## src/rtl/mem_xfer_engine_if.sv

```systemverilog
// Control, status and memory-port bundle for mem_xfer_engine.
// master = engine side, slave = controller / memory side.
interface mem_xfer_engine_if #(
   parameter int ADDR_W = 6,
   parameter int DATA_W = 32
);
   // start is a request pulse honoured only while busy is low; done pulses for one
   // cycle at completion. rd_cs/wr_cs are single-cycle strobes with no back-pressure.
   logic              start;
   logic              abort;
   logic [ADDR_W-1:0] src_base;
   logic [ADDR_W-1:0] dst_base;
   logic [ADDR_W-1:0] len;
   logic [1:0]        mode;
   logic              busy;
   logic              done;
   logic              aborted;
   logic [DATA_W-1:0] sum;
   logic              rd_cs;
   logic [ADDR_W-1:0] rd_addr;
   logic [DATA_W-1:0] rd_data;
   logic              wr_cs;
   logic [ADDR_W-1:0] wr_addr;
   logic [DATA_W-1:0] wr_data;
   logic [1:0]        fsm_state;

   modport master (
      input  start, abort, src_base, dst_base, len, mode, rd_data,
      output busy, done, aborted, sum, rd_cs, rd_addr, wr_cs, wr_addr, wr_data, fsm_state
   );

   modport slave (
      output start, abort, src_base, dst_base, len, mode, rd_data,
      input  busy, done, aborted, sum, rd_cs, rd_addr, wr_cs, wr_addr, wr_data, fsm_state
   );
endinterface

```

## src/rtl/mem_xfer_engine.sv

```systemverilog
// Memory sweep engine: reads a source window, accumulates a running sum and
// writes mode-transformed data to a destination window.
module mem_xfer_engine #(
   parameter int ADDR_W = 6,
   parameter int DATA_W = 32,
   parameter int RD_LAT = 1
) (
   input  logic               clk,
   input  logic               reset,
   mem_xfer_engine_if.master  bus
);
   localparam logic [1:0] IDLE   = 2'd0;
   localparam logic [1:0] ISSUE  = 2'd1;
   localparam logic [1:0] DRAIN  = 2'd2;
   localparam logic [1:0] FINISH = 2'd3;
   localparam int HALF = DATA_W / 2;
   localparam logic [ADDR_W:0] ONE  = {{ADDR_W{1'b0}}, 1'b1};
   localparam logic [ADDR_W:0] FULL = {1'b1, {ADDR_W{1'b0}}};

   logic [1:0]        state;
   logic [ADDR_W-1:0] src_q;
   logic [ADDR_W-1:0] dst_q;
   logic [ADDR_W:0]   n_q;
   logic [ADDR_W:0]   cnt;
   logic [1:0]        mode_q;
   logic              aborted_q;
   logic              wr_cs_q;
   logic [ADDR_W-1:0] wr_addr_q;
   logic [DATA_W-1:0] wr_data_q;
   logic [DATA_W-1:0] sum_q;
   logic [DATA_W-1:0] xform;
   logic [RD_LAT-1:0] vld_pipe;
   logic [ADDR_W-1:0] off_pipe [RD_LAT];
   logic              issue;
   logic              last_rd;
   logic              ret_vld;

   // A cycle with abort high in ISSUE issues no read.
   assign issue   = (state == ISSUE) && !bus.abort;
   assign last_rd = issue && (cnt == n_q - ONE);
   assign ret_vld = vld_pipe[RD_LAT-1];

   always_comb begin
      xform = bus.rd_data;
      case (mode_q)
         2'b01:   xform = {bus.rd_data[HALF-1:0], bus.rd_data[HALF-1:0]};
         2'b10:   xform = ~bus.rd_data;
         default: xform = bus.rd_data;
      endcase
   end

   always_ff @(posedge clk or posedge reset) begin
      if (reset) begin
         state     <= IDLE;
         src_q     <= '0;
         dst_q     <= '0;
         n_q       <= '0;
         cnt       <= '0;
         mode_q    <= '0;
         aborted_q <= 1'b0;
         wr_cs_q   <= 1'b0;
         wr_addr_q <= '0;
         wr_data_q <= '0;
         sum_q     <= '0;
         vld_pipe  <= '0;
         for (int i = 0; i < RD_LAT; i++) off_pipe[i] <= '0;
      end else begin
         // Offset travels alongside its valid bit so the write lands at dst_base+offset.
         vld_pipe[0] <= issue;
         off_pipe[0] <= cnt[ADDR_W-1:0];
         for (int i = 1; i < RD_LAT; i++) begin
            vld_pipe[i] <= vld_pipe[i-1];
            off_pipe[i] <= off_pipe[i-1];
         end

         wr_cs_q <= ret_vld && (mode_q != 2'b11);
         if (ret_vld) begin
            sum_q <= sum_q + bus.rd_data;
            if (mode_q != 2'b11) begin
               wr_addr_q <= dst_q + off_pipe[RD_LAT-1];
               wr_data_q <= xform;
            end
         end

         case (state)
            IDLE: begin
               if (bus.start) begin
                  src_q     <= bus.src_base;
                  dst_q     <= bus.dst_base;
                  mode_q    <= bus.mode;
                  n_q       <= (bus.len == '0) ? FULL : {1'b0, bus.len};
                  cnt       <= '0;
                  sum_q     <= '0;
                  aborted_q <= 1'b0;
                  state     <= ISSUE;
               end
            end
            ISSUE: begin
               if (bus.abort) begin
                  aborted_q <= 1'b1;
                  state     <= DRAIN;
               end else begin
                  cnt <= cnt + ONE;
                  if (last_rd) state <= DRAIN;
               end
            end
            // Empty pipeline means the final write was registered and is on the bus now.
            DRAIN:   if (vld_pipe == '0) state <= FINISH;
            FINISH:  state <= IDLE;
            default: state <= IDLE;
         endcase
      end
   end

   assign bus.busy      = (state == ISSUE) || (state == DRAIN);
   assign bus.done      = (state == FINISH);
   assign bus.aborted   = aborted_q;
   assign bus.sum       = sum_q;
   assign bus.rd_cs     = issue;
   assign bus.rd_addr   = src_q + cnt[ADDR_W-1:0];
   assign bus.wr_cs     = wr_cs_q;
   assign bus.wr_addr   = wr_addr_q;
   assign bus.wr_data   = wr_data_q;
   assign bus.fsm_state = state;
endmodule

```

## src/flat_wrapper.sv

```systemverilog
// flat-port wrapper written by rule: the top's interface ports become plain ports
module mem_xfer_engine_flat 
#(
   parameter int ADDR_W = 6,
   parameter int DATA_W = 32,
   parameter int RD_LAT = 1
)
  (clk, reset, bus_start, bus_abort, bus_src_base, bus_dst_base, bus_len, bus_mode, bus_rd_data, bus_busy, bus_done, bus_aborted, bus_sum, bus_rd_cs, bus_rd_addr, bus_wr_cs, bus_wr_addr, bus_wr_data, bus_fsm_state);
  mem_xfer_engine_if #(.ADDR_W(ADDR_W), .DATA_W(DATA_W)) bus_i ();
  input  logic clk;
  input  logic reset;
  input wire logic [$bits(bus_i.start)-1:0] bus_start;
  input wire logic [$bits(bus_i.abort)-1:0] bus_abort;
  input wire logic [$bits(bus_i.src_base)-1:0] bus_src_base;
  input wire logic [$bits(bus_i.dst_base)-1:0] bus_dst_base;
  input wire logic [$bits(bus_i.len)-1:0] bus_len;
  input wire logic [$bits(bus_i.mode)-1:0] bus_mode;
  input wire logic [$bits(bus_i.rd_data)-1:0] bus_rd_data;
  output wire logic [$bits(bus_i.busy)-1:0] bus_busy;
  output wire logic [$bits(bus_i.done)-1:0] bus_done;
  output wire logic [$bits(bus_i.aborted)-1:0] bus_aborted;
  output wire logic [$bits(bus_i.sum)-1:0] bus_sum;
  output wire logic [$bits(bus_i.rd_cs)-1:0] bus_rd_cs;
  output wire logic [$bits(bus_i.rd_addr)-1:0] bus_rd_addr;
  output wire logic [$bits(bus_i.wr_cs)-1:0] bus_wr_cs;
  output wire logic [$bits(bus_i.wr_addr)-1:0] bus_wr_addr;
  output wire logic [$bits(bus_i.wr_data)-1:0] bus_wr_data;
  output wire logic [$bits(bus_i.fsm_state)-1:0] bus_fsm_state;
  assign bus_i.start = bus_start;
  assign bus_i.abort = bus_abort;
  assign bus_i.src_base = bus_src_base;
  assign bus_i.dst_base = bus_dst_base;
  assign bus_i.len = bus_len;
  assign bus_i.mode = bus_mode;
  assign bus_i.rd_data = bus_rd_data;
  assign bus_busy = bus_i.busy;
  assign bus_done = bus_i.done;
  assign bus_aborted = bus_i.aborted;
  assign bus_sum = bus_i.sum;
  assign bus_rd_cs = bus_i.rd_cs;
  assign bus_rd_addr = bus_i.rd_addr;
  assign bus_wr_cs = bus_i.wr_cs;
  assign bus_wr_addr = bus_i.wr_addr;
  assign bus_wr_data = bus_i.wr_data;
  assign bus_fsm_state = bus_i.fsm_state;
  mem_xfer_engine #(.ADDR_W(ADDR_W), .DATA_W(DATA_W), .RD_LAT(RD_LAT)) u_core (.clk(clk), .reset(reset), .bus(bus_i));
endmodule
```

## config.mk

```make
export PLATFORM = ihp-sg13g2
export DESIGN_NAME = mem_xfer_engine_flat
export DESIGN_NICKNAME = d
export VERILOG_FILES = /design/src/rtl/mem_xfer_engine_if.sv /design/src/rtl/mem_xfer_engine.sv /design/src/flat_wrapper.sv
export SDC_FILE = /design/constraint.sdc
export NUM_CORES = 1
export LEC_CHECK = 0
export BUFFER_PORTS_ARGS = -buffer_cell sg13g2_buf_4
export CAP_MARGIN = 20
export CORE_ASPECT_RATIO = 1.1
export CORE_MARGIN = 17
export CORE_UTILIZATION = 40
export CTS_BUF_LIST = sg13g2_buf_4 sg13g2_buf_8 sg13g2_buf_16
export CTS_CLUSTER_SIZE = 6
export DETAILED_ROUTE_END_ITERATION = 8
export GPL_TIMING_DRIVEN = 0
export PLACE_DENSITY = 0.71
export REMOVE_ABC_BUFFERS = 1
export SETUP_SLACK_MARGIN = 0.5
export SLEW_MARGIN = 20
export SYNTH_ARGS = -nofsm -noshare
export SYNTH_HDL_FRONTEND = slang
export SYNTH_SLANG_ARGS = --single-unit
```

## constraint.sdc

```tcl
create_clock -name clk -period 7.9 [get_ports clk]
set_input_delay 1.58 -clock clk [delete_from_list [all_inputs] [get_ports clk]]
set_output_delay 1.58 -clock clk [all_outputs]
set_load 0.05 [all_outputs]
```

==> results of run 1 <==
==> per-stage QoR <==
step | power (mW) | worst slack, ns
after floorplan | 2.02 | 4.24
after global placement | 2.43 | 3.31
after detailed placement | 2.46 | 4.18
after CTS | 2.94 | 4.23
after global routing | 3.07 | 4.16
final | 2.91 | 4.24
==> report_power, final <==
group / switching, mW / total (mW) / internal [mW]
combinational: 0.749 / 1.25 / 0.496
clock: 0.164 / 0.470 / 0.305
sequential: 0.140 / 1.20 / 1.06
total: 1.05 / 2.91 / 1.86
==> routing by layer <==
layer	vias up	GRT usage, %	routed length [um]
Metal5	-	0	0
Metal4	0	0.0989	550
Metal3	89	13.1	12600
Metal2	2806	20.7	14700
Metal1	3196	-	-
==> flip-flops by register name, summed over array words and instances, names as in the netlist, 2 cells and up <==
| signal | count |
|---|---|
| u_core.dst_q | 6 |
| u_core.bus.wr_data | 32 |
| u_core.bus.sum | 32 |
| u_core.cnt | 7 |
| u_core.mode_q | 2 |
| u_core.bus.fsm_state | 2 |
| u_core.bus.wr_addr | 6 |
| u_core.off_pipe | 6 |
| u_core.src_q | 6 |
| u_core.n_q | 7 |
==> worst max-delay path by stage <==
| stage | endpoint | slack, ns | cells past startpoint |
|---|---|---|---|
| 3_5_place_dp | u_core.bus.sum[31] | 4.18 | 13 |
| 6_report | bus_rd_cs | 4.24 | 5 |
| 2_1_floorplan | u_core.bus.aborted | 4.24 | 1 |
| 4_1_cts | bus_rd_cs | 4.23 | 5 |
| 3_3_place_gp | u_core.bus.wr_data[12] | 3.31 | 2 |
| 5_1_grt | bus_rd_cs | 4.16 | 5 |
==> final cells by class <==
| class | instances | area, um^2 |
|---|---|---|
| timing repair buffer | 209 | 2520 |
| inverter | 38 | 207 |
| sequential | 109 | 5340 |
| clock buffer | 17 | 749 |
| fill | 1840 | 16200 |
| clock inverter | 3 | 16.3 |
| multi-input combinational | 616 | 6530 |
==> critical path, stage by stage <==
cell and delay [ns]:
buf_4 0.06, nor2_1 0.05, nand2_1 0.15, inv_1 0.10, buf_4 0.15
==> cell families (layout without fill, tap and decap cells) <==
logic type,Yosys count,after routing,share of synthesized area [%]
AOI/OAI and AO/OA,183,183,14.1
xor gates and xnor gates,117,117,13.2
buffers and inverters,119,267,7.68
DFF,109,109,41.5
muxes,27,27,3.81
and+or+nand+nor,289,289,19.6
==> synthesized netlist by cell type (15+ instances only) <==
cell        n  area, um^2
o21ai_1    86         780
a21oi_1    44         399
inv_1      38         207
a22oi_1    31         336
xnor2_1    73        1060
dfrbpq_1  109        5340
mux2_1     27         490
nand3_1    23         209
nor3_1     15         136
buf_1      57         414
nor2_1     86         624
nand2_1    74         537
xor2_1     44         639
and2_1     17         154
==> impl_metrics.csv, run 1 <==
group,metric,value,unit
cts,cts_post_setup_buffers_inserted,0,
synth,ys_types,35,
sta,skew,0.0143,ns
cts,clock_latency,0.31,ns
cts,clock_path_buffers,2,
worst_hold_path,holdPathEnd,"u_core.bus.wr_addr[5]",
cts,cts_tree,"done",
worst_setup_path,critPathCaptureType,"output port",
final_layout,final_cell_mix,"138 x buf_4, 109 x dfrbpq_1, 86 x o21ai_1, 86 x nor2_1, 74 x nand2_1",
final_layout,finish.utilization,48.7,%
cts,cts.sinks,109,
floorplan,rows,49,
floorplan,initial_core_util,40.7,%
synth,netlist_area,0.0129,mm^2
detailed_routing,viasPerCell,6.14,
detailed_routing,drt_iter0_drc,306,
cts,cts_resized,0,
cts,numCtsBuffers,17,
final_layout,final_area,0.0154,mm^2
final_layout,final_nets,1047,
cts,clk_pin_slew,0.03,ns
sta,worst_pin_slew,0.319,ns
grt,gr-usage-all-layers,8.27,%
grt,grt_max_degree,17,
detailed_routing,via_count,6091,
sta,post-route-period-util,46.4,%
grt,overflow,0,
place,io_buffers,138,
sta,drv_slew,0,
cts,cts_hold_buf,0,
floorplan,coreArea,0.0316,mm^2
sta,fmax,273,MHz
worst_setup_path,timing.rr.end,"u_core.bus.sum[31]",
place,dp_hpwl,22100,um
place,globalplace.congestion,0.507,
floorplan,n_tap_cell,0,
sta,fin_hold_ws,0.284,ns
place,dp_cells,972,
final_layout,diodes,0,
detailed_routing,wl_per_cell,28.1,um
power,p_leak,1110,nW
run_status,status,"finished, violations left",
worst_setup_path,r2r_cells,12,
detailed_routing,ant_nets,0,
worst_setup_path,crit_start,"bus_abort",
floorplan,die_w,205,um
sta,slew-limit-headroom,87.3,%
synth,ys_warn_count,1,
worst_setup_path,path_class,"in -> out",
synth,yosysSeqAreaShare,41.5,%
synth,synth_cells,844,
synth,synth.avg_cell_area,15.2,um^2
worst_hold_path,hold_path.class,"reg -> reg",
worst_setup_path,worst_setup_path_start_kind,"primary input",
worst_setup_path,worst_ep_arrival_time,2.08,ns
final_layout,layout_commonest_cell,"buf_4",
floorplan,dieArea,0.0455,mm^2
sta,fin_setup_tns,0,ns
synth,synthFlopType,"dfrbpq_1",
worst_hold_path,hp-start,"u_core.bus.wr_addr[5]",
grt,antenna_found_initial,0,
floorplan,io_pins,139,
power,vdd_drop_max,2730,uV
worst_setup_path,r2r_start,"u_core.bus.sum[17]",
final_layout,stdcell_count,992,
detailed_routing,drt-total-wl,27900,um
grt,grt_pass1_wl,42600,um
run_status,violations,"fanout limit",
floorplan,die_height,222,um
power,powerDensity,190,mW/mm^2
grt,grt_pass1_vias,6131,
sta,rsz0062_at_grt,"false",
detailed_routing,drtPass1Iterations,4,
sta,period_minus_slack,3.66,ns
sta,finalSetupViolCount,0,
sta,drv_fanout,1,
synth,synth_seq_cells,109,
cts,cts_root_buf,"buf_8",
cts,htreeDepth,4,
detailed_routing,drc,0,
worst_setup_path,rrSetupSlack,5.59,ns
final_layout,area_growth,19.5,%
sta,timing_hold_violations_final,0,
worst_hold_path,hold_depth,2,
worst_setup_path,worstPathRequired,6.32,ns
worst_setup_path,path_max_fanout,5,
place,place_area,0.0146,mm^2
flow_run,cap_viol_max_count,0,
final_layout,drive_gt1_share,16.9,%
Power figures use the tool's default switching activity.
==> inputs of run 2 (changes only) <==
- ABC_AREA: default -> 1
- PLACE_DENSITY: 0.71 -> 0.74
- clock period: 7.9 -> 3.06 ns (I/O delays scaled with it)
==> impl_metrics.csv, run 2 <==
group,metric,value,unit
cts,clk_pin_slew,0.03,ns
floorplan,die_w,196,um
grt,overflow,0,
final_layout,drive_gt1_share,20.1,%
worst_setup_path,timing.rr.end,"u_core.bus.sum[3]",
floorplan,initial_core_util,41.3,%
detailed_routing,via_count,6165,
final_layout,diodes,0,
sta,rsz0062_at_grt,"true",
place,dp_cells,975,
worst_setup_path,r2r_start,"u_core.bus.sum[0]",
place,place_area,0.0138,mm^2
synth,synthTopCellsByArea,"dfrbpq_1 46%, a21oi_1 7.3%, nand2_1 6.3%",
final_layout,n_fill_cell,1606,
detailed_routing,drt-total-wl,28600,um
cts,cts_hold_buf,0,
floorplan,io_pins,139,
detailed_routing,wl_per_cell,26.5,um
synth,yosysMostFrequentCell,"dfrbpq_1",
worst_setup_path,worst_setup_path_start_kind,"primary input",
run_status,status,"finished, violations left",
grt,grt_pass1_vias,6163,
grt,grt_pass1_wl,42800,um
cts,numCtsBuffers,17,
power,vdd_drop_max,13800,uV
final_layout,finish.utilization,54.6,%
worst_setup_path,worstPathRequired,3.22,ns
sta,finalSetupViolCount,0,
worst_setup_path,path_max_fanout,5,
final_layout,final_cell_mix,"145 x buf_1, 135 x buf_4, 109 x dfrbpq_1, 96 x nor2_1, 93 x a21oi_1",
sta,post-route-period-util,97.5,%
power,powerDensity,544,mW/mm^2
cts,clock_path_buffers,2,
detailed_routing,viasPerCell,5.70,
grt,grt_max_degree,17,
flow_run,cap_viol_max_count,0,
synth,synth_cells,802,
detailed_routing,drtPass1Iterations,5,
synth,synth.top_cell.area_share,46.0,%
worst_setup_path,critPathCaptureType,"flop",
place,dp_slack,-0.0472,ns
floorplan,n_tap_cell,0,
floorplan,dieArea,0.0418,mm^2
sta,layout_setup_ws,0.0760,ns
floorplan,coreArea,0.0281,mm^2
synth,synth.avg_cell_area,14.5,um^2
cts,cts_root_buf,"buf_8",
synth,ys_warn_count,1,
worst_setup_path,slowest_delay,0.14,ns
sta,slew-limit-headroom,86.6,%
final_layout,stdcell_count,1082,
synth,yosysSeqAreaShare,46.0,%
sta,fmax,335,MHz
worst_setup_path,rrSetupSlack,0.19,ns
worst_setup_path,r2r_cells,34,
worst_hold_path,hp-start,"u_core.cnt[4]",
worst_setup_path,worst_ep_arrival_time,3.15,ns
sta,skew,0.00463,ns
floorplan,die_height,213,um
worst_setup_path,path_class,"in -> reg",
final_layout,final_area,0.0154,mm^2
detailed_routing,drt_iter0_drc,301,
synth,ys_types,27,
cts,clock_latency,0.30,ns
sta,drv_slew,0,
sta,period_minus_slack,2.98,ns
floorplan,rows,46,
grt,gr-usage-all-layers,9.15,%
detailed_routing,ant_nets,0,
sta,fin_setup_tns,0,ns
place,io_buffers,138,
sta,timing_hold_violations_final,0,
synth,synth_seq_cells,109,
worst_hold_path,hold_depth,0,
place,dp_hpwl,22000,um
worst_hold_path,holdPathEnd,"u_core.off_pipe[4]",
worst_setup_path,crit_slowest_cell,"a221oi_1",
final_layout,layout_commonest_cell,"buf_1",
worst_hold_path,hold_path.class,"reg -> reg",
synth,synth_commonest_cells,"109 x dfrbpq_1, 101 x nand2_1, 98 x nor2_1",
cts,htreeDepth,4,
run_status,violations,"fanout limit",
detailed_routing,drc,0,
synth,yosys.area.top_type,"dfrbpq_1",
synth,synthFlopType,"dfrbpq_1",
synth,netlist_area,0.0116,mm^2
cts,cts_tree,"done",
place,globalplace.congestion,0.515,
cts,cts.sinks,109,
final_layout,final_nets,1137,
power,p_leak,897,nW
final_layout,area_growth,32.5,%
sta,drv_fanout,1,
grt,antenna_found_initial,0,
sta,worst_pin_slew,0.336,ns
worst_setup_path,cp_common_cell,"buf_1",
==> run 2: final cells by class <==
type	count	area [um^2]	area share, %
timing repair buffer	292	3190	20.7
clock inverter	3	16.3	0.106
clock buffer	17	749	4.88
multi-input combinational	579	5630	36.6
inverter	82	448	2.92
sequential	109	5340	34.7
==> run 2: power by group <==
part	switching, mW	internal [mW]
combinational	2.45	1.61
sequential	0.319	2.79
clock	0.418	0.786
==> run 2: critical path, delay by kind of cell <==
kind	cells	cell delay, ns
xor+xnor	1	0.11
simple gates	3	0.17
buf+inv	29	2.00
compound gates	2	0.25
==> run 2: per-layer routing <==
metal | GRT usage, % | up-vias | routed length, um
Metal2 | 22.3 | 2768 | 14700
Metal5 | 0 | - | 0
Metal3 | 14.9 | 148 | 12800
Metal1 | - | 3249 | -
Metal4 | 0.364 | 0 | 1100
==> run 2: worst max-delay path by stage <==
stage / from / end / slack [ns] / cells past startpoint
floorplan: reset / u_core.bus.aborted / 0.37 / 1
global placement: reset / u_core.bus.wr_data[15] / -0.56 / 2
detailed placement: bus_rd_data[4] / u_core.bus.sum[31] / -0.05 / 36
CTS: bus_rd_data[4] / u_core.bus.sum[31] / 0.35 / 36
global route: bus_rd_data[0] / u_core.bus.sum[2] / -0.06 / 37
finish: bus_rd_data[1] / u_core.bus.sum[3] / 0.08 / 35
==> run 2: metrics by stage <==
step	power, mW	hold WS, ns
finish	8.37	0.244
global route	8.82	0.251
CTS	8.31	0.238
detailed placement	6.96	0.238
global placement	6.83	0.243
floorplan	5.62	0.222
==> run 2: logic make-up after synthesis <==
group | synth area share [%]
AND/OR/NAND/NOR | 22.9
AO/OA/AOI/OAI | 14.2
buffers and inverters | 5.94
flip-flops | 46.0
XOR/XNOR | 8.76
multiplexers | 2.19
==> run 2: repair_timing <==
item,in CTS,in global routing
pin swaps,4,12
endpoints found under the setup margin,5,12
gates resized for setup,2,27
setup buffers,69,18
endpoints found under the hold margin,0,0
==> inputs of run 3 (changes only) <==
- SETUP_SLACK_MARGIN: 0.5 -> default
==> impl_metrics.csv, run 3 (synthesized netlist as in run 2, its figures left out) <==
group,metric,value,unit
run_status,status,"finished, violations left",
run_status,violations,"fanout limit",
worst_setup_path,timing.rr.end,"u_core.bus.sum[30]",
sta,drv_fanout,1,
final_layout,regArea,0.00534,mm^2
worst_hold_path,holdPathEnd,"u_core.off_pipe[4]",
worst_setup_path,worst_ep_arrival_time,2.99,ns
sta,timing_hold_violations_final,0,
cts,clock_path_buffers,2,
power,finalPower,8.12,mW
cts,clk_pin_slew,0.03,ns
cts,numCtsBuffers,17,
grt,gr-usage-all-layers,8.82,%
detailed_routing,dr_wl_metal3,12500,um
cts,cts.sinks,109,
final_layout,finish.utilization,52.0,%
worst_hold_path,hold_depth,0,
sta,rsz0062_at_grt,"false",
final_layout,stdcell_count,996,
grt,grt_pass1_wl,41200,um
floorplan,die_height,213,um
worst_setup_path,worst_setup_path_start_kind,"primary input",
sta,layout_setup_ws,0.258,ns
grt,overflow,0,
worst_setup_path,r2r_cells,32,
sta,post-route-period-util,91.6,%
flow_run,cap_viol_max_count,0,
worst_setup_path,crit_slowest_cell,"o21ai_1",
sta,fin_setup_tns,0,ns
final_layout,area_growth,26.1,%
sta,finalSetupViolCount,0,
worst_setup_path,worstPathRequired,3.24,ns
cts,cts_tree,"done",
place,io_buffers,138,
floorplan,n_tap_cell,0,
worst_setup_path,r2r_start,"u_core.bus.sum[0]",
power,vdd_drop_max,13800,uV
sta,slew-limit-headroom,86.7,%
grt,grt_pass1_vias,5890,
detailed_routing,metal4_length,685,um
floorplan,coreArea,0.0281,mm^2
worst_setup_path,slowest_delay,0.19,ns
worst_hold_path,hold_path.class,"reg -> reg",
worst_hold_path,hp-start,"u_core.cnt[4]",
floorplan,die_w,196,um
power,powerDensity,555,mW/mm^2
floorplan,rows,46,
cts,cts_root_buf,"buf_8",
detailed_routing,ant_nets,0,
floorplan,dieArea,0.0418,mm^2
place,place_area,0.0138,mm^2
worst_setup_path,cp_common_cell,"nand2_2",
sta,skew,0.00586,ns
detailed_routing,drt-total-wl,27200,um
cts,clock_latency,0.30,ns
sta,fin_hold_ws,0.244,ns
detailed_routing,viasPerCell,5.78,
cts,htreeDepth,4,
final_layout,layout_commonest_cell,"buf_4",
sta,drv_slew,0,
final_layout,multiInputGateArea,0.00558,mm^2
detailed_routing,drt_iter0_drc,282,
place,dp_cells,975,
detailed_routing,wl_metal2,14000,um
sta,worst_pin_slew,0.335,ns
power,p_leak,936,nW
final_layout,n_fill_cell,1641,
worst_setup_path,cp_top_family,"simple AND/OR/NAND/NOR gates",
place,dp_slack,-0.0472,ns
detailed_routing,via_count,5756,
floorplan,io_pins,139,
worst_setup_path,path_class,"in -> reg",
sta,fmax,357,MHz
worst_setup_path,path_max_fanout,5,
cts,cts_hold_buf,0,
final_layout,final_nets,1051,
detailed_routing,drtPass1Iterations,4,
worst_setup_path,critPathCaptureType,"flop",
grt,grt_max_degree,17,
floorplan,initial_core_util,41.3,%
sta,period_minus_slack,2.80,ns
grt,antenna_found_initial,0,
final_layout,final_cell_mix,"138 x buf_4, 109 x dfrbpq_1, 100 x nand2_1, 98 x nor2_1, 94 x a21oi_1",
place,dp_hpwl,22000,um
worst_setup_path,critPathBufInv,1,
detailed_routing,wl_per_cell,27.3,um
final_layout,drive_gt1_share,19.4,%
detailed_routing,drc,0,
final_layout,diodes,0,
worst_setup_path,rrSetupSlack,0.41,ns
place,globalplace.congestion,0.515,
final_layout,final_area,0.0146,mm^2
## run 3: cell types whose count changed in the layout (fill, tap and decap cells not counted), moves of 2 or more
cell     previous run  this run
nor2_1             96        98
buf_4             135       138
nand2_1            89       100
buf_1             145        68
buf_2               9         0
nand2_2            46        35
nor2_2              4         2
buf_8               3         1
## run 3: worst max-delay path by stage
stage	startpoint	depth (start not counted)	endpoint
floorplan	reset	1	u_core.bus.aborted
global placement	reset	2	u_core.bus.wr_data[15]
detailed placement	bus_rd_data[4]	36	u_core.bus.sum[31]
CTS	bus_rd_data[4]	36	u_core.bus.sum[31]
global route	bus_rd_data[0]	33	u_core.bus.sum[30]
finish	bus_rd_data[0]	33	u_core.bus.sum[30]
## run 3: cell type report
class	instances	share of cell area (%)
multi-input combinational	579	38.1
sequential	109	36.5
timing repair buffer	206	17.1
clock buffer	17	5.12
inverter	82	3.05
clock inverter	3	0.112
## run 3: timing repair
| action | CTS | global route |
|---|---|---|
| endpoints found under the setup margin | 0 | 1 |
| setup buffers | 0 | 1 |
| gates resized for setup | 0 | 1 |
## run 3: where the power goes
| group | internal (mW) | switching, mW |
|---|---|---|
| logic | 1.46 | 2.35 |
| clock network | 0.786 | 0.416 |
| registers | 2.79 | 0.317 |
| total | 5.04 | 3.08 |
## run 3: per-layer routing
| layer | GRT usage (%) | vias to the layer above | share of wire (%) |
|---|---|---|---|
| Metal4 | 0.0428 | 2 | 2.5 |
| Metal1 | - | 3081 | - |
| Metal5 | 0 | - | 0.011 |
| Metal2 | 21.2 | 2577 | 51 |
| Metal3 | 14.7 | 96 | 46 |
